This run uses the ASAP7 PDK with modified .lib files. The gates' delay, capacitance and power values were changed, so the results differ from those of the original ASAP7. The other PDK files (.lef, .gds, wire RC) are unchanged.

File: src/rtl/yapp_tx_pkg.sv
// Shared types and header helpers for the YAPP packet transmitter.
package yapp_tx_pkg;

    typedef enum logic [2:0] {
        FILL,
        CHECK,
        TX_HDR,
        TX_PAY,
        TX_PAR,
        GAP
    } tx_state_e;

    localparam int unsigned LEN_MSB = 7;
    localparam int unsigned LEN_LSB = 2;
    localparam int unsigned ADDR_W  = 2;
    localparam int unsigned LEN_W   = LEN_MSB + 1 - ADDR_W;

    function automatic logic [LEN_W-1:0] hdr_len(input logic [7:0] hdr);
        return hdr[LEN_MSB:LEN_LSB];
    endfunction

endpackage

File: src/rtl/yapp_tx_buf.sv
// Payload register file: synchronous write, combinational read.
module yapp_tx_buf #(
    parameter int unsigned DEPTH = 63,
    parameter int unsigned AW    = 6
) (
    input  logic          clock,
    input  logic          we,
    input  logic [AW-1:0] waddr,
    input  logic [7:0]    wdata,
    input  logic [AW-1:0] raddr,
    output logic [7:0]    rd_data_c
);

    logic [7:0] mem_q [DEPTH];

    always_ff @(posedge clock) begin
        if (we) begin
            mem_q[waddr] <= wdata;
        end
    end

    // Addresses past the last entry only occur on lookahead reads that are never used.
    assign rd_data_c = (32'(raddr) < DEPTH) ? mem_q[raddr] : 8'h00;

endmodule

File: src/rtl/yapp_pkt_tx.sv
// Buffers one YAPP packet from a valid/ready source, checks its length and
// replays it to the router with parity, honouring in_suspend per byte.
module yapp_pkt_tx
    import yapp_tx_pkg::*;
#(
    parameter int unsigned MAX_LEN = 63,
    parameter int unsigned IPG     = 1
) (
    input  logic       clock,
    input  logic       reset,
    input  logic [7:0] s_data,
    input  logic       s_valid,
    input  logic       s_last,
    output logic       s_ready,
    input  logic       bad_parity,
    output logic [7:0] in_data,
    output logic       in_data_vld,
    input  logic       in_suspend,
    output logic       pkt_sent,
    output logic       len_err,
    output logic       busy
);

    localparam int unsigned AW    = $clog2(MAX_LEN);
    localparam int unsigned CNT_W = $clog2(MAX_LEN + 1);
    localparam int unsigned GAP_W = 4;

    tx_state_e        state_q, state_d;
    logic [7:0]       hdr_q, hdr_d;
    logic             badpar_q, badpar_d;
    logic [7:0]       parity_q, parity_d;
    logic [CNT_W-1:0] count_q, count_d;
    logic             ovf_q, ovf_d;
    logic             hdr_seen_q, hdr_seen_d;
    logic [AW-1:0]    idx_q, idx_d;
    logic [GAP_W-1:0] gap_q, gap_d;
    logic             s_ready_q, s_ready_d;
    logic [7:0]       in_data_q, in_data_d;
    logic             vld_q, vld_d;
    logic             pkt_sent_q, pkt_sent_d;
    logic             len_err_q, len_err_d;
    logic             busy_q, busy_d;

    logic             buf_we;
    logic [AW-1:0]    buf_waddr;
    logic [AW-1:0]    buf_raddr;
    logic [7:0]       buf_rdata;
    logic [LEN_W-1:0] len_c;
    logic [7:0]       par_out_c;
    logic             last_pay_c;
    logic             drop_c;

    yapp_tx_buf #(
        .DEPTH (MAX_LEN),
        .AW    (AW)
    ) u_buf (
        .clock     (clock),
        .we        (buf_we),
        .waddr     (buf_waddr),
        .wdata     (s_data),
        .raddr     (buf_raddr),
        .rd_data_c (buf_rdata)
    );

    assign len_c      = hdr_len(hdr_q);
    assign par_out_c  = badpar_q ? ~parity_q : parity_q;
    assign last_pay_c = (32'(idx_q) + 32'd1) == 32'(len_c);
    assign drop_c     = (len_c == '0) || (32'(count_q) != 32'(len_c)) || ovf_q;

    always_ff @(posedge clock or posedge reset) begin
        if (reset) begin
            state_q    <= FILL;
            hdr_q      <= 8'h00;
            badpar_q   <= 1'b0;
            parity_q   <= 8'h00;
            count_q    <= '0;
            ovf_q      <= 1'b0;
            hdr_seen_q <= 1'b0;
            idx_q      <= '0;
            gap_q      <= '0;
            s_ready_q  <= 1'b0;
            in_data_q  <= 8'h00;
            vld_q      <= 1'b0;
            pkt_sent_q <= 1'b0;
            len_err_q  <= 1'b0;
            busy_q     <= 1'b0;
        end else begin
            state_q    <= state_d;
            hdr_q      <= hdr_d;
            badpar_q   <= badpar_d;
            parity_q   <= parity_d;
            count_q    <= count_d;
            ovf_q      <= ovf_d;
            hdr_seen_q <= hdr_seen_d;
            idx_q      <= idx_d;
            gap_q      <= gap_d;
            s_ready_q  <= s_ready_d;
            in_data_q  <= in_data_d;
            vld_q      <= vld_d;
            pkt_sent_q <= pkt_sent_d;
            len_err_q  <= len_err_d;
            busy_q     <= busy_d;
        end
    end

    // Next-state and registered-output logic; bus values hold by default so
    // in_suspend simply leaves everything untouched.
    always_comb begin
        state_d    = state_q;
        hdr_d      = hdr_q;
        badpar_d   = badpar_q;
        parity_d   = parity_q;
        count_d    = count_q;
        ovf_d      = ovf_q;
        hdr_seen_d = hdr_seen_q;
        idx_d      = idx_q;
        gap_d      = gap_q;
        in_data_d  = in_data_q;
        vld_d      = vld_q;
        pkt_sent_d = 1'b0;
        len_err_d  = 1'b0;
        buf_we     = 1'b0;
        buf_waddr  = AW'(count_q);
        buf_raddr  = (state_q == TX_HDR) ? '0 : AW'(idx_q + AW'(1));

        case (state_q)
            FILL: begin
                if (s_valid && s_ready_q) begin
                    if (!hdr_seen_q) begin
                        hdr_d      = s_data;
                        badpar_d   = bad_parity;
                        parity_d   = s_data;
                        count_d    = '0;
                        ovf_d      = 1'b0;
                        hdr_seen_d = 1'b1;
                    end else if (32'(count_q) < MAX_LEN) begin
                        buf_we   = 1'b1;
                        parity_d = parity_q ^ s_data;
                        count_d  = count_q + CNT_W'(1);
                    end else begin
                        ovf_d = 1'b1;
                    end
                    if (s_last) begin
                        state_d    = CHECK;
                        hdr_seen_d = 1'b0;
                    end
                end
            end
            CHECK: begin
                if (drop_c) begin
                    len_err_d = 1'b1;
                    state_d   = FILL;
                end else begin
                    in_data_d = hdr_q;
                    vld_d     = 1'b1;
                    state_d   = TX_HDR;
                end
            end
            TX_HDR: begin
                if (!in_suspend) begin
                    idx_d     = '0;
                    in_data_d = buf_rdata;
                    state_d   = TX_PAY;
                end
            end
            TX_PAY: begin
                if (!in_suspend) begin
                    if (last_pay_c) begin
                        in_data_d = par_out_c;
                        state_d   = TX_PAR;
                    end else begin
                        idx_d     = idx_q + AW'(1);
                        in_data_d = buf_rdata;
                    end
                end
            end
            TX_PAR: begin
                if (!in_suspend) begin
                    pkt_sent_d = 1'b1;
                    vld_d      = 1'b0;
                    gap_d      = '0;
                    state_d    = GAP;
                end
            end
            GAP: begin
                if (32'(gap_q) == IPG - 1) begin
                    state_d = FILL;
                end else begin
                    gap_d = gap_q + GAP_W'(1);
                end
            end
            default: state_d = FILL;
        endcase

        s_ready_d = (state_d == FILL);
        busy_d    = !((state_d == FILL) && !hdr_seen_d);
    end

    assign s_ready     = s_ready_q;
    assign in_data     = in_data_q;
    assign in_data_vld = vld_q;
    assign pkt_sent    = pkt_sent_q;
    assign len_err     = len_err_q;
    assign busy        = busy_q;

endmodule

File: config.mk
export PLATFORM = asap7
export DESIGN_NAME = yapp_pkt_tx
export DESIGN_NICKNAME = d
export VERILOG_FILES = /design/src/rtl/yapp_tx_pkg.sv /design/src/rtl/yapp_tx_buf.sv /design/src/rtl/yapp_pkt_tx.sv
export SDC_FILE = /design/constraint.sdc
export NUM_CORES = 1
export LEC_CHECK = 0
export BC_NLDM_LIB_FILES = /design/modified/asap7sc7p5t_AO_RVT_FF_nldm_211120.lib /design/modified/asap7sc7p5t_INVBUF_RVT_FF_nldm_220122.lib /design/modified/asap7sc7p5t_OA_RVT_FF_nldm_211120.lib /design/modified/asap7sc7p5t_SIMPLE_RVT_FF_nldm_211120.lib /design/modified/asap7sc7p5t_SEQ_RVT_FF_nldm_220123.lib
export BUFFER_PORTS_ARGS = -buffer_cell BUFx2_ASAP7_75t_R
export CAP_MARGIN = 10
export CORE_MARGIN = 1.5
export CORE_UTILIZATION = 65
export CORNER = BC
export CTS_CLUSTER_SIZE = 10
export DETAILED_ROUTE_END_ITERATION = 10
export GPL_ROUTABILITY_DRIVEN = 0
export PLACE_DENSITY = 0.84
export RECOVER_POWER = 50
export SLEW_MARGIN = 15
export SYNTH_ARGS = -nofsm -noshare
export SYNTH_HDL_FRONTEND = slang
export SYNTH_HIERARCHICAL = 1
export SYNTH_MINIMUM_KEEP_SIZE = 0
export SYNTH_SLANG_ARGS = --single-unit
File: constraint.sdc
# times in ps, capacitances in fF
create_clock -name clock -period 630 [get_ports clock]
set_input_delay 63 -clock clock [delete_from_list [all_inputs] [get_ports clock]]
set_output_delay 63 -clock clock [all_outputs]
set_load 1 [all_outputs]
File: asap7_excerpts/config.mk
# Some lines of asap7/config.mk
# A value set with ?= is a default, which the design's own settings replace.
export DONT_USE_CELLS          = *x1p*_ASAP7* *xp*_ASAP7*
export DONT_USE_CELLS          += SDF* ICG*
export IO_PLACER_H             ?= M4
export IO_PLACER_V             ?= M5
export MIN_ROUTING_LAYER       ?= M2
export MIN_CLK_ROUTING_LAYER   ?= M4
export MAX_ROUTING_LAYER       ?= M7
File: asap7_excerpts/tech.lef
# Some lines of asap7/lef/asap7_tech_1x_201209.lef
LAYER M2
  TYPE ROUTING ;
  DIRECTION HORIZONTAL ;
  WIDTH 0.018 ;
  PITCH 0.045 0.036 ;
END M2
LAYER M3
  TYPE ROUTING ;
  DIRECTION VERTICAL ;
  PITCH 0.036 ;
  WIDTH 0.018 ;
END M3
LAYER M4
  TYPE ROUTING ;
  DIRECTION HORIZONTAL ;
  PITCH 0.048 ;
  WIDTH 0.024 ;
END M4
LAYER M5
  TYPE ROUTING ;
  DIRECTION VERTICAL ;
  PITCH 0.048 ;
  WIDTH 0.024 ;
END M5
LAYER M6
  TYPE ROUTING ;
  DIRECTION HORIZONTAL ;
  PITCH 0.064 ;
  WIDTH 0.032 ;
END M6
LAYER M7
  TYPE ROUTING ;
  DIRECTION VERTICAL ;
  PITCH 0.064 ;
  WIDTH 0.032 ;
  TYPE ROUTING ;
  DIRECTION VERTICAL ;
END M7
# Some lines of asap7/lef/asap7sc7p5t_28_R_1x_220121a.lef
SITE asap7sc7p5t
  CLASS CORE ;
  SIZE 0.054 BY 0.270 ;
END asap7sc7p5t
File: asap7_excerpts/setRC.tcl
# Some lines of asap7/setRC.tcl
# kohm/um and fF/um, for estimates until the routed wires are extracted.
set_layer_rc -layer M2 -resistance 4.62311E-02 -capacitance 1.84542E-01
set_layer_rc -layer M3 -resistance 3.63251E-02 -capacitance 1.53955E-01
set_layer_rc -layer M4 -resistance 2.03083E-02 -capacitance 1.89434E-01
set_layer_rc -layer M5 -resistance 1.93005E-02 -capacitance 1.71593E-01
set_layer_rc -layer M6 -resistance 1.18619E-02 -capacitance 1.76146E-01
set_layer_rc -layer M7 -resistance 1.25311E-02 -capacitance 1.47030E-01
set_wire_rc -signal -resistance 3.23151E-02 -capacitance 1.73323E-01
set_wire_rc -clock -resistance 5.13971E-02 -capacitance 1.44549E-01
File: asap7_excerpts/modified/cells.lib
/* modified .lib: these are not the original PDK's values */
/* An excerpt, not the whole library; the values are the modified ones that the flow read. It holds,
   for a selection of cell families, the type with the most total area after synthesis (run 1). It
   also covers part of the worst setup path after layout (run 1). Some of that path's arcs have
   their delay table, with only the index points near the path's slews and loads. Where several
   tables fit an arc's edges, the slowest sets its delay; tables that set no delay on this path are
   left out. The other tables are samples, cut to their first index points. All files have the units
   and conditions of the first. Everything else is left out. */
/* /design/modified/asap7sc7p5t_AO_RVT_FF_nldm_211120.lib (modified) */
library (asap7sc7p5t_AO_RVT_FF_nldm_211120) {
  delay_model : table_lookup;
  capacitive_load_unit (1,ff);
  leakage_power_unit : "1pW";
  time_unit : "1ps";
  voltage_unit : "1V";
  nom_voltage : 0.77;
  lu_table_template (delay_template_7x7_x1) {
    variable_1 : input_net_transition;
    variable_2 : total_output_net_capacitance;
  }
  power_lut_template (power_template_7x7_x1) {
    variable_1 : input_transition_time;
    variable_2 : total_output_net_capacitance;
  }
  cell (AO21x1_ASAP7_75t_R) {
    area : 0.08748;
    leakage_power () {
      value : 31.9859;
    }
    pin (Y) {
      direction : output;
      function : "(A1 * A2) + (B)";
      internal_power () {
        related_pin : "B";
        when : "(!A1 * !A2)";
        rise_power (power_template_7x7_x1) {
          index_1 ("5, 10");
          index_2 ("0.72, 1.44, 2.88");
          values ( \
            "0.0971591, 0.10173, 0.105694", \
            "0.092494, 0.0962551, 0.100358" \
          );
        }
      }
    }
    pin (A1) {
      direction : input;
      capacitance : 0.74401;
    }
    pin (A2) {
      direction : input;
      capacitance : 0.761008;
    }
    pin (B) {
      direction : input;
      capacitance : 0.761356;
    }
  }
  cell (AO21x2_ASAP7_75t_R) {
    area : 0.10206;
    pin (Y) {
      direction : output;
      function : "(A1 * A2) + (B)";
      timing () {
        related_pin : "B";
        timing_sense : positive_unate;
        timing_type : combinational;
        when : "(!A1 * A2)";
        cell_fall (delay_template_7x7_x1) {
          index_1 ("5, 10");
          index_2 ("1.44, 2.88");
          values ( \
            "10.9071, 12.3972", \
            "11.5833, 13.0786" \
          );
        }
      }
    }
    pin (A1) {
      direction : input;
      capacitance : 0.743562;
    }
    pin (A2) {
      direction : input;
      capacitance : 0.76267;
    }
    pin (B) {
      direction : input;
      capacitance : 0.762973;
    }
  }
}
/* /design/modified/asap7sc7p5t_INVBUF_RVT_FF_nldm_220122.lib (modified) */
library (asap7sc7p5t_INVBUF_RVT_FF_nldm_211120) {
  lu_table_template (delay_template_7x7_x1) {
    variable_1 : input_net_transition;
    variable_2 : total_output_net_capacitance;
  }
  cell (BUFx2_ASAP7_75t_R) {
    area : 0.0729;
    leakage_power () {
      value : 32.1821;
    }
    pin (Y) {
      direction : output;
      function : "A";
    }
    pin (A) {
      direction : input;
      capacitance : 0.657828;
    }
  }
  cell (BUFx3_ASAP7_75t_R) {
    area : 0.08748;
    pin (Y) {
      direction : output;
      function : "A";
      timing () {
        related_pin : "A";
        timing_sense : positive_unate;
        timing_type : combinational;
        cell_rise (delay_template_7x7_x1) {
          index_1 ("80, 160, 320");
          index_2 ("11.52, 23.04, 46.08");
          values ( \
            "28.4239, 36.9757, 53.9249", \
            "33.5492, 42.0432, 59.0639", \
            "39.854, 48.4432, 65.3113" \
          );
        }
      }
    }
    pin (A) {
      direction : input;
      capacitance : 0.790605;
    }
  }
  cell (INVx1_ASAP7_75t_R) {
    area : 0.04374;
    leakage_power () {
      value : 18.2651;
    }
    pin (Y) {
      direction : output;
      function : "!A";
      timing () {
        related_pin : "A";
        timing_sense : negative_unate;
        timing_type : combinational;
        cell_rise (delay_template_7x7_x1) {
          index_1 ("160, 320");
          index_2 ("11.52, 23.04, 46.08");
          values ( \
            "83.8207, 122.321, 186.055", \
            "114.079, 165.367, 243.3" \
          );
        }
      }
    }
    pin (A) {
      direction : input;
      capacitance : 0.888831;
    }
  }
}
/* /design/modified/asap7sc7p5t_OA_RVT_FF_nldm_211120.lib (modified) */
library (asap7sc7p5t_OA_RVT_FF_nldm_211120) {
  lu_table_template (delay_template_7x7_x1) {
    variable_1 : input_net_transition;
    variable_2 : total_output_net_capacitance;
  }
  cell (OA21x2_ASAP7_75t_R) {
    area : 0.10206;
    leakage_power () {
      value : 56.8286;
    }
    pin (Y) {
      direction : output;
      function : "(A1 * B) + (A2 * B)";
    }
    pin (A1) {
      direction : input;
      capacitance : 0.8657;
    }
    pin (A2) {
      direction : input;
      capacitance : 0.907886;
    }
    pin (B) {
      direction : input;
      capacitance : 0.890849;
    }
  }
  cell (OAI21x1_ASAP7_75t_R) {
    area : 0.11664;
    pin (Y) {
      direction : output;
      function : "(!A1 * !A2) + (!B)";
      timing () {
        related_pin : "A2";
        timing_sense : negative_unate;
        timing_type : combinational;
        cell_fall (delay_template_7x7_x1) {
          index_1 ("5, 10, 20");
          index_2 ("0.72, 1.44");
          values ( \
            "4.97397, 6.17648", \
            "5.70231, 6.98453", \
            "6.7761, 8.2249" \
          );
        }
      }
    }
    pin (A1) {
      direction : input;
      capacitance : 1.73489;
    }
    pin (A2) {
      direction : input;
      capacitance : 1.51049;
    }
    pin (B) {
      direction : input;
      capacitance : 1.93045;
    }
  }
}
/* /design/modified/asap7sc7p5t_SIMPLE_RVT_FF_nldm_211120.lib (modified) */
library (asap7sc7p5t_SIMPLE_RVT_FF_nldm_250407) {
  lu_table_template (delay_template_7x7) {
    variable_1 : input_net_transition;
    variable_2 : total_output_net_capacitance;
  }
  power_lut_template (power_template_7x7) {
    variable_1 : input_transition_time;
    variable_2 : total_output_net_capacitance;
  }
  cell (AND2x6_ASAP7_75t_R) {
    area : 0.17496;
    pin (Y) {
      direction : output;
      function : "(A * B)";
      timing () {
        related_pin : "B";
        timing_sense : positive_unate;
        timing_type : combinational;
        cell_fall (delay_template_7x7) {
          index_1 ("10, 20, 40");
          index_2 ("92.16, 184.32, 368.64");
          values ( \
            "30.445, 50.5763, 90.8359", \
            "32.3149, 52.4449, 92.7226", \
            "35.521, 55.6585, 95.9011" \
          );
        }
      }
    }
    pin (A) {
      direction : input;
      capacitance : 1.30851;
    }
    pin (B) {
      direction : input;
      capacitance : 1.26079;
    }
  }
  cell (AND3x1_ASAP7_75t_R) {
    area : 0.08748;
    cell_leakage_power : 32.2411;
    leakage_power () {
      value : 32.2411;
    }
    pin (Y) {
      direction : output;
      function : "(A * B * C)";
    }
    pin (A) {
      direction : input;
      capacitance : 0.757854;
    }
    pin (B) {
      direction : input;
      capacitance : 0.710439;
    }
    pin (C) {
      direction : input;
      capacitance : 0.748684;
    }
  }
  cell (MAJx2_ASAP7_75t_R) {
    area : 0.13122;
    cell_leakage_power : 75.4583;
    leakage_power () {
      value : 75.4583;
    }
    pin (Y) {
      direction : output;
      function : "(A * B) + (A * C) + (B * C)";
      timing () {
        related_pin : "A";
        timing_sense : positive_unate;
        timing_type : combinational;
        cell_rise (delay_template_7x7) {
          index_1 ("5, 10");
          index_2 ("1.44, 2.88");
          values ( \
            "14.9038, 17.2096", \
            "16.1991, 18.5013" \
          );
        }
      }
    }
    pin (A) {
      direction : input;
      capacitance : 0.726098;
    }
    pin (B) {
      direction : input;
      capacitance : 1.37577;
    }
    pin (C) {
      direction : input;
      capacitance : 1.18477;
    }
  }
  cell (NAND2x1_ASAP7_75t_R) {
    area : 0.08748;
    cell_leakage_power : 41.623;
    leakage_power () {
      value : 41.623;
    }
    pin (Y) {
      direction : output;
      function : "(!A) + (!B)";
      timing () {
        related_pin : "A";
        timing_sense : negative_unate;
        timing_type : combinational;
        cell_rise (delay_template_7x7) {
          index_1 ("5, 10");
          index_2 ("0.72, 1.44, 2.88");
          values ( \
            "6.4366, 8.09848, 11.3289", \
            "7.797, 9.46881, 12.7212" \
          );
        }
      }
      internal_power () {
        related_pin : "B";
        rise_power (power_template_7x7) {
          index_1 ("5, 10, 20");
          index_2 ("0.72, 1.44, 2.88");
          values ( \
            "0.168345, 0.184055, 0.19843", \
            "0.15354, 0.167171, 0.183025", \
            "0.148307, 0.156461, 0.1674" \
          );
        }
      }
    }
    pin (A) {
      direction : input;
      capacitance : 1.02503;
    }
    pin (B) {
      direction : input;
      capacitance : 1.02652;
    }
  }
  cell (NOR2x1_ASAP7_75t_R) {
    area : 0.08748;
    cell_leakage_power : 17.8904;
    leakage_power () {
      value : 17.8904;
    }
    pin (Y) {
      direction : output;
      function : "(!A * !B)";
      timing () {
        related_pin : "A";
        timing_sense : negative_unate;
        timing_type : combinational;
        cell_rise (delay_template_7x7) {
          index_1 ("5, 10");
          index_2 ("0.72, 1.44, 2.88");
          values ( \
            "6.93307, 8.86336, 12.6387", \
            "8.1784, 10.1703, 13.9646" \
          );
        }
      }
    }
    pin (A) {
      direction : input;
      capacitance : 1.20928;
    }
    pin (B) {
      direction : input;
      capacitance : 1.22565;
    }
  }
  cell (OR3x1_ASAP7_75t_R) {
    area : 0.08748;
    cell_leakage_power : 42.2279;
    leakage_power () {
      value : 42.2279;
    }
    pin (Y) {
      direction : output;
      function : "(A) + (B) + (C)";
      timing () {
        related_pin : "B";
        timing_sense : positive_unate;
        timing_type : combinational;
        cell_fall (delay_template_7x7) {
          index_1 ("40, 80");
          index_2 ("2.88, 5.76, 11.52");
          values ( \
            "18.8266, 23.1189, 30.9622", \
            "22.0656, 26.4135, 34.3545" \
          );
        }
      }
    }
    pin (A) {
      direction : input;
      capacitance : 0.634084;
    }
    pin (B) {
      direction : input;
      capacitance : 0.594791;
    }
    pin (C) {
      direction : input;
      capacitance : 0.62688;
    }
  }
  cell (TIEHIx1_ASAP7_75t_R) {
    area : 0.04374;
    cell_leakage_power : 0.544853;
    leakage_power () {
      value : 0.544853;
    }
    pin (H) {
      direction : output;
      function : "1";
    }
  }
  cell (XOR2x2_ASAP7_75t_R) {
    area : 0.16038;
    cell_leakage_power : 75.7056;
    leakage_power () {
      value : 75.7056;
    }
    pin (Y) {
      direction : output;
      function : "(A * !B) + (!A * B)";
      timing () {
        related_pin : "A";
        timing_sense : non_unate;
        timing_type : combinational;
        cell_rise (delay_template_7x7) {
          index_1 ("5, 10, 20");
          index_2 ("1.44, 2.88, 5.76");
          values ( \
            "19.2461, 21.4001, 25.0668", \
            "20.4687, 22.6261, 26.2921", \
            "22.5949, 24.7541, 28.4223" \
          );
        }
      }
    }
    pin (A) {
      direction : input;
      capacitance : 1.01574;
    }
    pin (B) {
      direction : input;
      capacitance : 1.10337;
    }
  }
}
/* /design/modified/asap7sc7p5t_SEQ_RVT_FF_nldm_220123.lib (modified) */
library (asap7sc7p5t_SEQ_RVT_FF_nldm_220123) {
  lu_table_template (delay_template_7x7) {
    variable_1 : input_net_transition;
    variable_2 : total_output_net_capacitance;
  }
  power_lut_template (passive_power_template_7x1) {
    variable_1 : input_transition_time;
  }
  cell (DFFASRHQNx1_ASAP7_75t_R) {
    area : 0.37908;
    pin (QN) {
      direction : output;
      function : "IQN";
      timing () {
        related_pin : "CLK";
        timing_sense : non_unate;
        timing_type : rising_edge;
        cell_rise (delay_template_7x7) {
          index_1 ("5, 10");
          index_2 ("11.52, 23.04, 46.08");
          values ( \
            "39.1211, 55.7442, 88.4018", \
            "39.9651, 56.5526, 89.3381" \
          );
        }
      }
    }
    pin (CLK) {
      direction : input;
      capacitance : 0.553467;
    }
    pin (D) {
      direction : input;
      capacitance : 0.685772;
    }
    pin (RESETN) {
      direction : input;
      capacitance : 0.8832;
    }
    pin (SETN) {
      direction : input;
      capacitance : 1.28091;
    }
    ff (IQN,IQNN) {
      clear : "!SETN";
      clocked_on : "CLK";
      next_state : "!D";
      preset : "!RESETN";
    }
  }
  cell (DFFHQNx1_ASAP7_75t_R) {
    area : 0.2916;
    leakage_power () {
      value : 75.349;
    }
    pin (QN) {
      direction : output;
      function : "IQN";
    }
    pin (CLK) {
      direction : input;
      capacitance : 0.574211;
      internal_power () {
        when : "(!D * !QN)";
        fall_power (passive_power_template_7x1) {
          index_1 ("5, 10, 20");
          values ( \
            "0.510957, 0.506832, 0.503161" \
          );
        }
      }
    }
    pin (D) {
      direction : input;
      capacitance : 0.683485;
    }
    ff (IQN,IQNN) {
      clocked_on : "CLK";
      next_state : "!D";
    }
  }
}
(results with the modified .lib)
-- Yosys cells after proc, flatten, opt, wreduce, memory -nomap -nowiden
Memory sizes are Yosys's and may differ from the RTL's.
Index checks and enable logic that the tools add are counted.
W data, S select, Z words.
- add/subtract/negate cells: 4
- order comparisons: 2
- equality and inequality tests: 15
- muxes and demuxes: 46
- bitwise gates (word level): 3
- reduce and logical (&&, ||, !) cells: 21
- operators with widths (kind ; number):
    $mux W8 ; 8
    $mux W6 ; 6
    $pmux W8 S3 ; 1
    $mux W3 ; 7
    $pmux W3 S6 ; 1
    $mux W1 ; 17
    $reduce_and A3 Y1 ; 5
    $ne A2 B2 Y1 const B ; 7
    $add A6 B1 Y6 const B ; 2
    $lt A6 B6 Y1 const B ; 2
    $pmux W6 S2 ; 1
    $mux W4 ; 2
    $not A8 Y8 ; 1
    $pmux W4 S2 ; 1
    $reduce_and A4 Y1 ; 2
    $xor A8 B8 Y8 ; 1
    $add A6 B1 Y7 const B ; 1
    $eq A7 B6 Y1 ; 1
    $eq A3 B2 Y1 const B ; 2
    $eq A3 B3 Y1 const B ; 2
    $logic_not A3 Y1 ; 2
    $logic_not A6 Y1 ; 1
    $ne A6 B6 Y1 ; 1
    $reduce_bool A2 Y1 ; 3
    11 further kinds ; 14
- register bits: 51
- RAM bits: 504
- input bits: 14
- output and inout port bits: 13
- memories: 1
- memory list (name ; depth ; bits a word ; rd ports ; clocked after Yosys merged registers in ; write ports ; line ; source):
    u_buf.mem_q ; 63 ; 8 ; 1 ; 0 ; 1 ; yapp_tx_buf.sv:14 ; logic [7:0] mem_q [DEPTH];

-- Longest topological paths before layout
Gate-level depths: netlist (run 1).
- word-level depth: 8
- gate-level depth with buffers: 17
- gate-level depth less buffers: 13

-- Modules after synthesis
The synthesis (run 1) kept the hierarchy.
- by module, submodules not included (module ; times used ; cells an instance ; area each (um^2)):
    yapp_tx_buf ; 1 ; 2796 ; 345.794
    yapp_pkt_tx ; 1 ; 361 ; 48.304

-- Least setup slack after synthesis (run 1)
OpenSTA, ideal clock, no wires.
- path kind: register to register
- start point: register state_q[2]
- end point: register in_data_q[0], in the netlist in_data[0]
- arrival time: 237.0 ps
- data required time: 627.5 ps
- path slack: 390.5 ps
- cell stages (with the launch flop): 15
- path through: DFFASRHQNx1 BUFx2 INVx1 OR3x1 AND2x2 BUFx3 BUFx2 OA211x2 OA33x2 OA211x2 OA211x2 AND3x1 AO21x1 OA21x2 AO21x2
- cells in the longest elaborated chain, start to end: 7
- elaborated cells on any way between the ends: 16
- those cells by class: order compare (1); eq/ne (6); mux (6); reduce/logical (2); memory (1)
- ends and longest elaborated chain (element ; line ; source):
    start, declared ; yapp_pkt_tx.sv:28 ; tx_state_e state_q, state_d;
    start signal, assigned ; yapp_pkt_tx.sv:88 ; state_q <= state_d;
    $eq A3 B2 Y1 (*) ; yapp_pkt_tx.sv:124 ; buf_raddr = (state_q == TX_HDR) ? '0 : AW'(idx_q + AW'(1));
    $mux W6 (*) ; yapp_pkt_tx.sv:124 ;
    named net buf_raddr[1] ; yapp_pkt_tx.sv:46 ; logic [AW-1:0] buf_raddr;
    $mem_v2 Z63 W8 / $lt A6 B6 Y1 (equally long branches) ; n/a ;
    $mux W8 (*) ; yapp_tx_buf.sv:23 ; assign rd_data_c = (32'(raddr) < DEPTH) ? mem_q[raddr] : 8'h00;
    named net buf_rdata[0] ; yapp_pkt_tx.sv:47 ; logic [7:0] buf_rdata;
    $mux W8 ; yapp_pkt_tx.sv:168 ; if (last_pay_c) begin
    $mux W8 ; yapp_pkt_tx.sv:167 ; if (!in_suspend) begin
    $pmux W8 S3 (*) ; yapp_pkt_tx.sv:126 ; case (state_q)
    end signal, assigned ; yapp_pkt_tx.sv:98 ; in_data_q <= in_data_d;
    end, declared ; yapp_pkt_tx.sv:38 ; logic [7:0] in_data_q, in_data_d;
The timed path passes the listed nets; every way through them passes the cells marked *. The select of a mux whose other input is x is not followed.
A chain may end at the register's enable or synchronous reset.

-- Worst setup path after layout (run 1)
- start point: register state_q[0]
- end point: register in_data_q[1], in the netlist in_data[1]
The elaborated chain is that of the path after synthesis.

-- The excerpt's cells in the synthesized netlist (run 1)
- cells by type (library cell ; number ; area (um^2)):
    DFFHQNx1 ; 504 ; 146.966
    AO21x1 ; 455 ; 39.803
    NAND2x1 ; 454 ; 39.716
    OA21x2 ; 249 ; 25.413
    NOR2x1 ; 245 ; 21.433
    DFFASRHQNx1 ; 51 ; 19.333
    BUFx2 ; 240 ; 17.496
    INVx1 ; 282 ; 12.335
    AND3x1 ; 126 ; 11.022
    OR3x1 ; 88 ; 7.698
    OAI21x1 ; 19 ; 2.216
    XOR2x2 ; 12 ; 1.925
    BUFx3 ; 11 ; 0.962
    AO21x2 ; 6 ; 0.612
    MAJx2 ; 1 ; 0.131
    TIEHIx1 ; 1 ; 0.044
    types not in the excerpt (25) ; 413 ; 46.991
    all cells ; 3157 ; 394.097

-- Worst setup path after layout (run 1), arc by arc
Loads are pin plus wire capacitance. Wire resistance can move a delay away from a plain table lookup.
- path kind: register to register
- clock arrival at the launching flip-flop: 68.6 ps
- arc by arc (library cell ; pins ; transitions ; input wire delay (ps) ; slew at the input (ps) ; fanout ; load capacitance (fF) ; cell delay (ps) ; output arrival (ps)):
    DFFASRHQNx1 ; CLK to QN ; rise to rise ; 0.0 ; 8.0 ; 22 ; 23.67 ; 53.2 ; 121.7
    INVx1 ; A to Y ; rise to fall ; 3.3 ; 86.6 ; 8 ; 7.44 ; 43.0 ; 168.0
    OR3x1 ; B to Y ; fall to fall ; 0.6 ; 59.1 ; 5 ; 4.40 ; 22.5 ; 191.1
    AND2x6 ; B to Y ; fall to fall ; 0.2 ; 16.2 ; 87 ; 93.71 ; 13.1 ; 204.4
    INVx1 ; A to Y ; fall to rise ; 78.1 ; 245.0 ; 27 ; 27.21 ; 151.5 ; 434.0
    BUFx3 ; A to Y ; rise to rise ; 3.4 ; 229.5 ; 9 ; 12.77 ; 36.6 ; 474.1
    AO21x1 ; A2 to Y ; rise to rise ; 1.9 ; 27.8 ; 1 ; 1.80 ; 12.1 ; 488.1
    OAI21x1 ; A2 to Y ; rise to fall ; 0.2 ; 8.8 ; 1 ; 1.35 ; 6.6 ; 494.9
    OA21x2 ; A2 to Y ; fall to fall ; 0.2 ; 24.0 ; 1 ; 2.22 ; 18.9 ; 514.0
    AO221x1 ; B1 to Y ; fall to fall ; 0.5 ; 8.8 ; 1 ; 1.09 ; 12.7 ; 527.2
    AND4x1 ; C to Y ; fall to fall ; 0.1 ; 6.8 ; 2 ; 3.38 ; 10.1 ; 537.4
    AND3x1 ; B to Y ; fall to fall ; 1.0 ; 11.8 ; 1 ; 0.84 ; 7.4 ; 545.8
    AO21x1 ; B to Y ; fall to fall ; 0.1 ; 4.7 ; 1 ; 0.96 ; 9.4 ; 555.2
    OA21x2 ; A2 to Y ; fall to fall ; 0.1 ; 5.5 ; 1 ; 0.82 ; 12.9 ; 568.2
    AO21x2 ; B to Y ; fall to fall ; 0.0 ; 6.6 ; 1 ; 0.77 ; 10.4 ; 578.7
- arrival time: 578.7 ps
- data required time: 695.0 ps
- path slack: 116.3 ps

(results with the modified .lib)
==> reports/qor.tcl, run 1 <==
set qor(max_clock_freq_mhz) 1950
set qor(tns_ps) 0
set qor(num_io_pins) 27
set qor(finalClockSkew_ps) 8.68
set qor(hold_start) {s_last}
set qor(synth-seq-cells) 555
set qor(clkLatencyLatePin_ps) 70
set qor(globalRoute.totalOverflow) 0
set qor(tritoncts.num_buffers) 61
set qor(drc_errors) 0
set qor(m4WireLength_um) 1190
set qor(die-width_um) 27.6
set qor(post_synth_cell_types) 41
set qor(die_height_um) 27.6
set qor(finalNetCount) 3070
set qor(worst_setup_path_startpoint) {state_q[0]$_DFF_PP0_}
set qor(vdd_ir_drop_max_mv) 6.33
set qor(timing_hold_violations_final) 0
set qor(totalWireLength_um) 8670
set qor(critPathCaptureType) {flop}
set qor(synth_area_um2) 394
set qor(num_vias) 27600
set qor(cts.sink_count) 555
set qor(cellLeakagePower_nw) 127
set qor(cts_root_buf) {BUFx8_ASAP7_75t_R}
set qor(viasPerCell) 8.49
set qor(buffer_ports.inserted) 26
set qor(synthArstFlopShare_pct) 9.19
set qor(cap_violations) 0
set qor(htree_num_levels) 2
set qor(synth_flop_cell) {DFFHQNx1_ASAP7_75t_R}
set qor(design.core.area_um2) 597
set qor(dp_wirelength_um) 5360
set qor(holdCritPathClass) {in2reg}
set qor(layout.cells.most_common_list) {DFFHQNx1_ASAP7_75t_R (504), NAND2x1_ASAP7_75t_R (455), AO21x1_ASAP7_75t_R (455), INVx1_ASAP7_75t_R (282), OA21x2_ASAP7_75t_R (249)}
set qor(grt_pass1_vias) 24300
set qor(timing.final.crit_period_ps) 514
set qor(wl_m3_um) 4240
set qor(total_power_mw) 5.43
set qor(post-cts-setup-buffer-count) 0
set qor(max_slew_headroom_pct) 15.1
set qor(run_status) {finished clean}
set qor(worst_ep_arrival_time_ps) 579
set qor(antenna_left) 0
set qor(critical_path.startpoint_type) {flop}
set qor(synthesis.instances) 3157
set qor(r2r.worst_path.cells) 14
set qor(pwr_density_cell_mw_per_mm2) 13300
set qor(total_global_route_track_usage_pct) 13.3
set qor(die_area_um2) 763
set qor(grt_pass1_wl_um) 13200
set qor(worst_hold_path.num_cells) 3
set qor(final_min_period_over_clock_period_pct) 81.5
set qor(mostFrequentLayoutCell) {DFFHQNx1_ASAP7_75t_R}
set qor(crit_fanout) 87
set qor(drt-wirelength-per-cell_um) 2.67
set qor(tritoncts_clock_tree) {built}
set qor(wl_m2_um) 3000
set qor(synth.avg_cell_area_um2) 0.125
set qor(syn_to_final_growth_pct) 3.31
set qor(grt_max_degree) 132
set qor(core.rowCount) 90
set qor(rsz0062_at_grt) {no}
set qor(floorplan.initialDensity_pct) 66.0
set qor(cts_clock_pin_slew_for_the_worst_setup_and_hold_paths_ps) 9
set qor(setup.worst_path.class) {reg2reg}
set qor(finalMaxSlewViolations) 0
set qor(ctsLongestPathBuffers) 3
set qor(synth_warnings) 33
set qor(fraction_of_final_layout_cells_with_drive_strength_greater_than_1_pct) 23.3
set qor(post_cts_hold_buffer_count) 0
set qor(worst-endpoint-required_ps) 695
set qor(diodes) 0
set qor(setup_viol) 0
set qor(cts_resized) 0
set qor(detail_route.first_pass.iterations) 4
set qor(regToRegStartpoint) {state_q[0]$_DFF_PP0_}
set qor(drt_iter0_markers) 773
set qor(worst_slew_pin_slew_ps) 272
set qor(sequential_cell_area_fraction_in_the_yosys_report_pct) 42.2
where the power goes:
group          switching, mW  total [mW]  internal [mW]
registers              0.302        1.69           1.39
logic                   1.39        2.39          0.996
clock network          0.601        1.36          0.757
total                   2.29        5.43           3.14
through the flow:
stage	hold slack (ps)	utilization, %	cells	setup slack [ps]	area (µm²)
global placement	24.6	64.6	3171	185	386
finish	7.59	68.2	3246	116	407
global route	3.94	68.2	3246	155	407
CTS	2.01	68.2	3246	178	407
detailed placement	24.6	64.7	3173	179	386
floorplan	23.0	-	3207	390	396
per-layer routing:
metal  up-vias  GRT usage, %  share of wire, %
M5           2          2.49               2.8
M3        2245          27.3                49
M7           -             0                 0
M2       14800          31.1                35
M4         225          3.62                14
M1       10300             -                 -
M6           0             0             0.046
worst max-delay path: stages, from the launching register on:
cell and delay (ps):
DFFASRHQNx1_ASAP7_75t_R 53, INVx1_ASAP7_75t_R 43, OR3x1_ASAP7_75t_R 23, AND2x6_ASAP7_75t_R 13, INVx1_ASAP7_75t_R 152, BUFx3_ASAP7_75t_R 37
AO21x1_ASAP7_75t_R 12, OAI21x1_ASAP7_75t_R 7, OA21x2_ASAP7_75t_R 19, AO221x1_ASAP7_75t_R 13, AND4x1_ASAP7_75t_R 10, AND3x1_ASAP7_75t_R 7
AO21x1_ASAP7_75t_R 9, OA21x2_ASAP7_75t_R 13, AO21x2_ASAP7_75t_R 10
state kept, by name, indices dropped and copies added, names as in the netlist:
signal,cells
gap_q,4
pkt_sent,1
s_ready,1
ovf_q,1
buf_waddr,6
badpar_q,1
in_data,8
u_buf/mem_q,504
hdr_q,8
hdr_seen_q,1
in_data_vld,1
len_err,1
parity_q,8
state_q,3
busy,1
idx_q,6
worst paths after layout:
kind | to | slack [ps]
worst max register to register | in_data[1]$_DFFE_PP0P_ | 116
worst min register to register | hdr_seen_q$_DFF_PP0_ | 26
worst max-delay path | in_data[1]$_DFFE_PP0P_ | 116
worst min-delay path | hdr_seen_q$_DFF_PP0_ | 8
max in group asynchronous | idx_q[0]$_DFFE_PP0P_ | 544
min in group asynchronous | s_ready$_DFF_PP0_ | 44
cells by family (layout without fill, tap and decap cells):
| logic type | Yosys count | count (layout) | synth area share [%] |
|---|---|---|---|
| simple gates | 1047 | 1047 | 23.5 |
| compound gates | 990 | 990 | 25.3 |
| flops | 555 | 555 | 42.2 |
| buf+inv | 542 | 401 | 8.11 |
| xor+xnor | 21 | 21 | 0.855 |
| fa+ha+maj | 1 | 1 | 0.0333 |
| other cells | 1 | 51 | 0.0111 |
final cells by class:
| class | count | area (µm²) |
|---|---|---|
| Multi-Input combinational cell | 2059 | 196 |
| Fill cell | 2837 | 190 |
| Sequential cell | 555 | 166 |
| Clock buffer | 70 | 19.7 |
| Inverter | 283 | 12.4 |
| Tap cell | 180 | 5.25 |
| Timing Repair Buffer | 45 | 4.24 |
| Tie cell | 51 | 2.23 |
| Clock inverter | 3 | 1.17 |
cells in the mapped netlist (all sizes together), types with 8 or more instances:
library cell  number  area, µm²
AND2              74       6.47
AND3             126       11.0
AND4              16       1.65
AO21             461       40.4
AO221             16       2.33
AO32               8      0.933
AOI22              9       1.31
BUF              259       19.6
DFFASRHQN         51       19.3
DFFHQN           504        147
INV              283       12.4
NAND2            455       39.9
NOR2             245       21.4
OA21             249       25.4
OA211            210       24.5
OAI21             19       2.22
OR2               22       2.01
OR3               88       7.70
OR4               15       1.55
XNOR2              9       1.44
XOR2              12       1.92
Power figures use the tool's default switching activity.
==> inputs of run 2 (changes only) <==
- CORE_UTILIZATION: 65 -> 57
- PLACE_DENSITY: 0.84 -> 0.78
- clock period: 630 -> 452 ps (I/O delays scaled with it)
(results with the modified .lib)
==> reports/qor.tcl, run 2 (synthesized netlist as in run 1, its figures left out) <==
set qor(drc_errors) 0 ;# unchanged
set qor(die-width_um) 29.3 ;# +6.0%
set qor(totalWireLength_um) 8530 ;# -1.6%
set qor(detail_route.first_pass.iterations) 6 ;# +2
set qor(worst-endpoint-required_ps) 519 ;# -176 ps
set qor(die_area_um2) 858 ;# +12%
set qor(finalNetCount) 3085 ;# +0.49%
set qor(timing.final.crit_period_ps) 385 ;# -129 ps
set qor(tritoncts_clock_tree) {built}
set qor(worst_slew_pin_slew_ps) 269 ;# -2.16 ps
set qor(final_min_period_over_clock_period_pct) 85.2 ;# +3.7 points
set qor(critPathMaxStageDelay_ps) 80 ;# -72 ps
set qor(total_global_route_track_usage_pct) 11.5 ;# -1.8 points
set qor(run_status) {finished clean}
set qor(critical_path.startpoint_type) {flop}
set qor(cts_clock_pin_slew_for_the_worst_setup_and_hold_paths_ps) 9 ;# about the same
set qor(max_slew_headroom_pct) 15.8 ;# +0.68 points
set qor(dp_wirelength_um) 5350 ;# -0.14%
set qor(cts_resized) 0 ;# unchanged
set qor(cts_root_buf) {BUFx8_ASAP7_75t_R}
set qor(grt_pass1_vias) 24300 ;# -0.13%
set qor(mostFrequentLayoutCell) {DFFHQNx1_ASAP7_75t_R}
set qor(worstPathCellList) {INVx1 > OR3x1 > AND2x2 > INVx2 > BUFx3 > OA211x2 > OR3x1 > AND3x1 > OR4x1 > OA211x2 > AND3x1 > AO21x1 > OA21x2 > AO21x1}
set qor(num_vias) 27100 ;# -1.8%
set qor(finalClockSkew_ps) 12.0 ;# +3.36 ps
set qor(cpMaxStageDelayCell) {INVx2_ASAP7_75t_R}
set qor(floorplan.initialDensity_pct) 57.9 ;# -8.1 points
set qor(antenna_left) 0 ;# unchanged
set qor(cap_violations) 0 ;# unchanged
set qor(tns_ps) 0 ;# unchanged
set qor(design.core.area_um2) 680 ;# +14%
set qor(layout.cells.most_common_list) {DFFHQNx1_ASAP7_75t_R (504), NAND2x1_ASAP7_75t_R (455), AO21x1_ASAP7_75t_R (455), INVx1_ASAP7_75t_R (282), OA21x2_ASAP7_75t_R (249)}
set qor(syn_to_final_growth_pct) 4.13
set qor(globalRoute.totalOverflow) 0 ;# unchanged
set qor(core.rowCount) 96 ;# +6.7%
set qor(grt_pass1_wl_um) 13000 ;# -1.2%
set qor(clkLatencyLatePin_ps) 72 ;# +3 ps
set qor(setup.worst_path.class) {reg2reg}
set qor(htree_num_levels) 2 ;# unchanged
set qor(cellLeakagePower_nw) 128 ;# +0.50%
set qor(finalMaxSlewViolations) 0 ;# unchanged
set qor(max_clock_freq_mhz) 2600 ;# +33%
set qor(buffer_ports.inserted) 26 ;# unchanged
set qor(worst_ep_arrival_time_ps) 452 ;# -127 ps
set qor(post_cts_hold_buffer_count) 5 ;# +5
set qor(vdd_ir_drop_max_mv) 9.50 ;# +50%
set qor(rsz0062_at_grt) {no}
set qor(ctsLongestPathBuffers) 3 ;# unchanged
set qor(die_height_um) 29.3 ;# +6.0%
set qor(num_io_pins) 27 ;# unchanged
set qor(largest_reg_flops) 504 ;# unchanged
set qor(fraction_of_final_layout_cells_with_drive_strength_greater_than_1_pct) 23.6 ;# +0.33 points
set qor(post-route-util_pct) 60.3 ;# -7.9 points
set qor(cts.sink_count) 555 ;# unchanged
set qor(crit_fanout) 56 ;# -36%
set qor(post-cts-setup-buffer-count) 0 ;# unchanged
set qor(timing_hold_violations_final) 0 ;# unchanged
set qor(drt-wirelength-per-cell_um) 2.57 ;# -3.9%
set qor(drt_iter0_markers) 790 ;# +2.2%
set qor(grt_max_degree) 122 ;# -7.6%
set qor(fill_cells) 3371 ;# +19%
set qor(critPathCaptureType) {flop}
set qor(setup_viol) 0 ;# unchanged
set qor(holdCritPathClass) {in2reg}
set qor(pwr_density_cell_mw_per_mm2) 18500 ;# +38%
set qor(tritoncts.num_buffers) 61 ;# unchanged
set qor(largest_register) {u_buf/mem_q}
set qor(diodes) 0 ;# unchanged
set qor(viasPerCell) 8.15 ;# -4.1%
==> run 2: cell types whose count changed in the layout (fill, tap and decap cells not counted), sizes merged <==
cell and change:
BUF +16
==> run 2: report_power, final <==
part	total (mW)	switching (mW)	internal, mW
combinational	3.32	1.93	1.40
sequential	2.34	0.408	1.93
clock	1.91	0.850	1.06
total	7.58	3.18	4.39
==> run 2: worst paths after layout <==
kind / cells past startpoint / endpoint / startpoint / slack, ps
worst max-delay path: 14 / in_data[6]$_DFFE_PP0P_ / state_q[0]$_DFF_PP0_ / 67
worst min-delay path: 4 / pkt_sent$_DFF_PP0_ / in_suspend / 6
worst max register to register: 14 / in_data[6]$_DFFE_PP0P_ / state_q[0]$_DFF_PP0_ / 67
worst min register to register: 1 / hdr_seen_q$_DFF_PP0_ / hdr_seen_q$_DFF_PP0_ / 26
max in group asynchronous: 3 / idx_q[5]$_DFFE_PP0P_ / reset / 385
min in group asynchronous: 3 / gap_q[2]$_DFFE_PP0P_ / reset / 30
==> run 2: through the flow <==
step           hold slack [ps]  area [µm²]  setup slack [ps]  power (mW)  cells
2_1_floorplan             23.0         396               212        5.27   3207
3_3_place_gp              23.7         389              91.9        5.59   3242
3_5_place_dp              24.5         389              89.8        5.63   3243
4_1_cts                  0.204         410              88.0        7.54   3322
5_1_grt                   2.99         410              65.3        7.78   3323
6_report                  5.68         410              66.8        7.58   3323
==> run 2: area by class of cell <==
cell class | instances | area, µm² | share of cell area, %
clock buffer | 71 | 19.8 | 4.83
tap | 241 | 7.03 | 1.71
timing repair buffer | 60 | 5.64 | 1.37
inverter | 283 | 12.4 | 3.02
sequential | 555 | 166 | 40.5
multi-input combinational | 2059 | 196 | 47.7
tie | 51 | 2.23 | 0.544
clock inverter | 3 | 1.22 | 0.298
==> run 2: critical path, delay by kind of cell, from the launching register on <==
kind	cells	cell delay, ps
buffers and inverters	3	142
flip-flops	1	24
AO/OA/AOI/OAI	5	83
AND/OR/NAND/NOR	6	84
==> run 2: routing by layer <==
layer	vias to the layer above	global-route usage [%]	wire [µm]
M7	-	0	0
M6	0	0	6
M5	2	1.73	163
M4	145	2.29	1020
M3	1871	23.7	4170
M2	14800	28.2	3170
M1	10300	-	-
==> inputs of run 3 (changes only) <==
- PLACE_DENSITY: 0.78 -> 0.88
(results with the modified .lib)
==> reports/qor.tcl, run 3 (synthesized netlist as in run 1, its figures left out) <==
set qor(run_status) {finished clean}
set qor(mostFrequentLayoutCell) {DFFHQNx1_ASAP7_75t_R}
set qor(worst_slew_pin_slew_ps) 259 ;# -10.1 ps
set qor(placed_cells_incl_taps) 3243 ;# unchanged
set qor(timing.final.crit_period_ps) 442 ;# +57.0 ps
set qor(htree_num_levels) 2 ;# unchanged
set qor(finalNetCount) 3085 ;# unchanged
set qor(drt-wirelength-per-cell_um) 2.55 ;# -0.87%
set qor(globalRoute.totalOverflow) 0 ;# unchanged
set qor(largest_register) {u_buf/mem_q}
set qor(die-width_um) 29.3 ;# unchanged
set qor(holdCritPathClass) {in2reg}
set qor(worst_setup_path_startpoint) {state_q[2]$_DFF_PP0_}
set qor(post_cts_hold_buffer_count) 4 ;# -1
set qor(finalMaxSlewViolations) 0 ;# unchanged
set qor(grt_max_degree) 125 ;# +2.5%
set qor(hold_start) {s_valid}
set qor(dp_wirelength_um) 5190 ;# -3.0%
set qor(regToRegStartpoint) {state_q[2]$_DFF_PP0_}
set qor(detail_route.first_pass.iterations) 4 ;# -2
set qor(timing_hold_violations_final) 0 ;# unchanged
set qor(syn_to_final_growth_pct) 3.95
set qor(floorplan.initialDensity_pct) 57.9 ;# unchanged
set qor(critPathCaptureType) {flop}
set qor(post-route-util_pct) 60.2 ;# -0.10 points
set qor(totalWireLength_um) 8460 ;# -0.90%
set qor(diodes) 0 ;# unchanged
set qor(design.core.area_um2) 680 ;# unchanged
set qor(antenna_left) 0 ;# unchanged
set qor(tns_ps) 0 ;# unchanged
set qor(cap_violations) 0 ;# unchanged
set qor(fin_cells) 3322 ;# -0.030%
set qor(num_vias) 27600 ;# +1.7%
set qor(cts_clock_pin_slew_for_the_worst_setup_and_hold_paths_ps) 8 ;# about the same
set qor(critical_path.startpoint_type) {flop}
set qor(viasPerCell) 8.30 ;# +1.8%
set qor(pwr_density_cell_mw_per_mm2) 18500 ;# about the same
set qor(tritoncts_clock_tree) {built}
set qor(core.rowCount) 96 ;# unchanged
set qor(cts.sink_count) 555 ;# unchanged
set qor(layout.cells.most_common_list) {DFFHQNx1_ASAP7_75t_R (504), NAND2x1_ASAP7_75t_R (455), AO21x1_ASAP7_75t_R (455), INVx1_ASAP7_75t_R (282), OA21x2_ASAP7_75t_R (249)}
set qor(ctsLongestPathBuffers) 3 ;# unchanged
set qor(worst_ep_arrival_time_ps) 502 ;# +51 ps
set qor(vdd_ir_drop_max_mv) 9.47 ;# -0.38%
set qor(die_area_um2) 858 ;# unchanged
set qor(crit_fanout) 93 ;# +66%
set qor(largest_reg_flops) 504 ;# unchanged
set qor(grt_pass1_wl_um) 12800 ;# -1.5%
set qor(total_power_mw) 7.56 ;# -0.22%
set qor(fraction_of_final_layout_cells_with_drive_strength_greater_than_1_pct) 23.7 ;# +0.040 points
set qor(grt_pass1_vias) 23800 ;# -2.1%
set qor(tritoncts.num_buffers) 61 ;# unchanged
set qor(cts_root_buf) {BUFx8_ASAP7_75t_R}
set qor(buffer_ports.inserted) 26 ;# unchanged
set qor(die_height_um) 29.3 ;# unchanged
set qor(rsz0062_at_grt) {no}
set qor(setup_viol) 0 ;# unchanged
set qor(num_io_pins) 27 ;# unchanged
set qor(cts_resized) 0 ;# unchanged
set qor(max_clock_freq_mhz) 2260 ;# -13%
set qor(drt_iter0_markers) 824 ;# +4.3%
set qor(post-cts-setup-buffer-count) 0 ;# unchanged
set qor(total_global_route_track_usage_pct) 11.3 ;# -0.17 points
set qor(setup.worst_path.class) {reg2reg}
set qor(clkLatencyLatePin_ps) 73 ;# about the same
set qor(final_min_period_over_clock_period_pct) 97.8 ;# +13 points
set qor(worst-endpoint-required_ps) 512 ;# -6 ps
set qor(max_slew_headroom_pct) 19.0 ;# +3.2 points
set qor(finalClockSkew_ps) 12.6 ;# +0.602 ps
set qor(cellLeakagePower_nw) 127 ;# -0.17%
set qor(drc_errors) 0 ;# unchanged
[run 3: layout make-up]
| cell class | instances | area [µm²] |
|---|---|---|
| flip-flops and latches | 555 | 166 |
| inverters | 283 | 12.4 |
| fillers | 3217 | 271 |
| clock inverters | 1 | 0.408 |
| repair buffers | 60 | 5.34 |
| tie cells | 51 | 2.23 |
| clock buffers | 72 | 20.1 |
| well taps | 241 | 7.03 |
| multi-input cells | 2059 | 196 |
[run 3: path summary, 6_finish.rpt]
path                                            end  slack [ps]  depth (start not counted)
max in group asynchronous    in_data[6]$_DFFE_PP0P_         386                          3
min reg2reg                    hdr_seen_q$_DFF_PP0_          25                          1
max                          in_data[4]$_DFFE_PP0P_          10                         14
min                            hdr_seen_q$_DFF_PP0_           9                          4
max reg2reg                  in_data[4]$_DFFE_PP0P_          10                         14
min in group asynchronous  buf_waddr[2]$_DFFE_PP0P_          29                          3
[run 3: where the power goes]
group	internal [mW]	total (mW)	switching, mW	leakage, nW
clock network	1.07	1.89	0.821	7.52
logic	1.40	3.32	1.93	82.7
registers	1.93	2.35	0.415	37.2
[run 3: stage by stage]
step / setup slack (ps) / area [µm²] / hold slack (ps)
6_report: 9.81 / 410 / 8.68
5_1_grt: 31.6 / 410 / 4.62
4_1_cts: 120 / 409 / 0.906
3_5_place_dp: 126 / 389 / 24.1
3_3_place_gp: 135 / 389 / 24.3
2_1_floorplan: 212 / 396 / 23.0
[run 3: metal layers]
metal | vias to the layer above | share of wire [%] | routed length (µm) | GRT usage (%)
M1 | 10300 | - | - | -
M2 | 14900 | 36 | 3050 | 28.5
M3 | 2221 | 47 | 3970 | 22.1
M4 | 141 | 15 | 1270 | 3.19
M5 | 2 | 2.0 | 170 | 1.69
M6 | 0 | 0.035 | 3 | 0
M7 | - | 0 | 0 | 0
[run 3: critical path: stages (launching register included)]
cell and delay [ps]:
DFFASRHQNx1_ASAP7_75t_R 35, INVx1_ASAP7_75t_R 17, OR3x1_ASAP7_75t_R 19, AND2x6_ASAP7_75t_R 14, BUFx16f_ASAP7_75t_R 22, BUFx6f_ASAP7_75t_R 40, OA211x2_ASAP7_75t_R 47, OR3x1_ASAP7_75t_R 14
AO33x2_ASAP7_75t_R 19, OR4x1_ASAP7_75t_R 16, AND4x1_ASAP7_75t_R 8, AND3x1_ASAP7_75t_R 6, AO21x1_ASAP7_75t_R 9, OA21x2_ASAP7_75t_R 13, AO21x1_ASAP7_75t_R 9
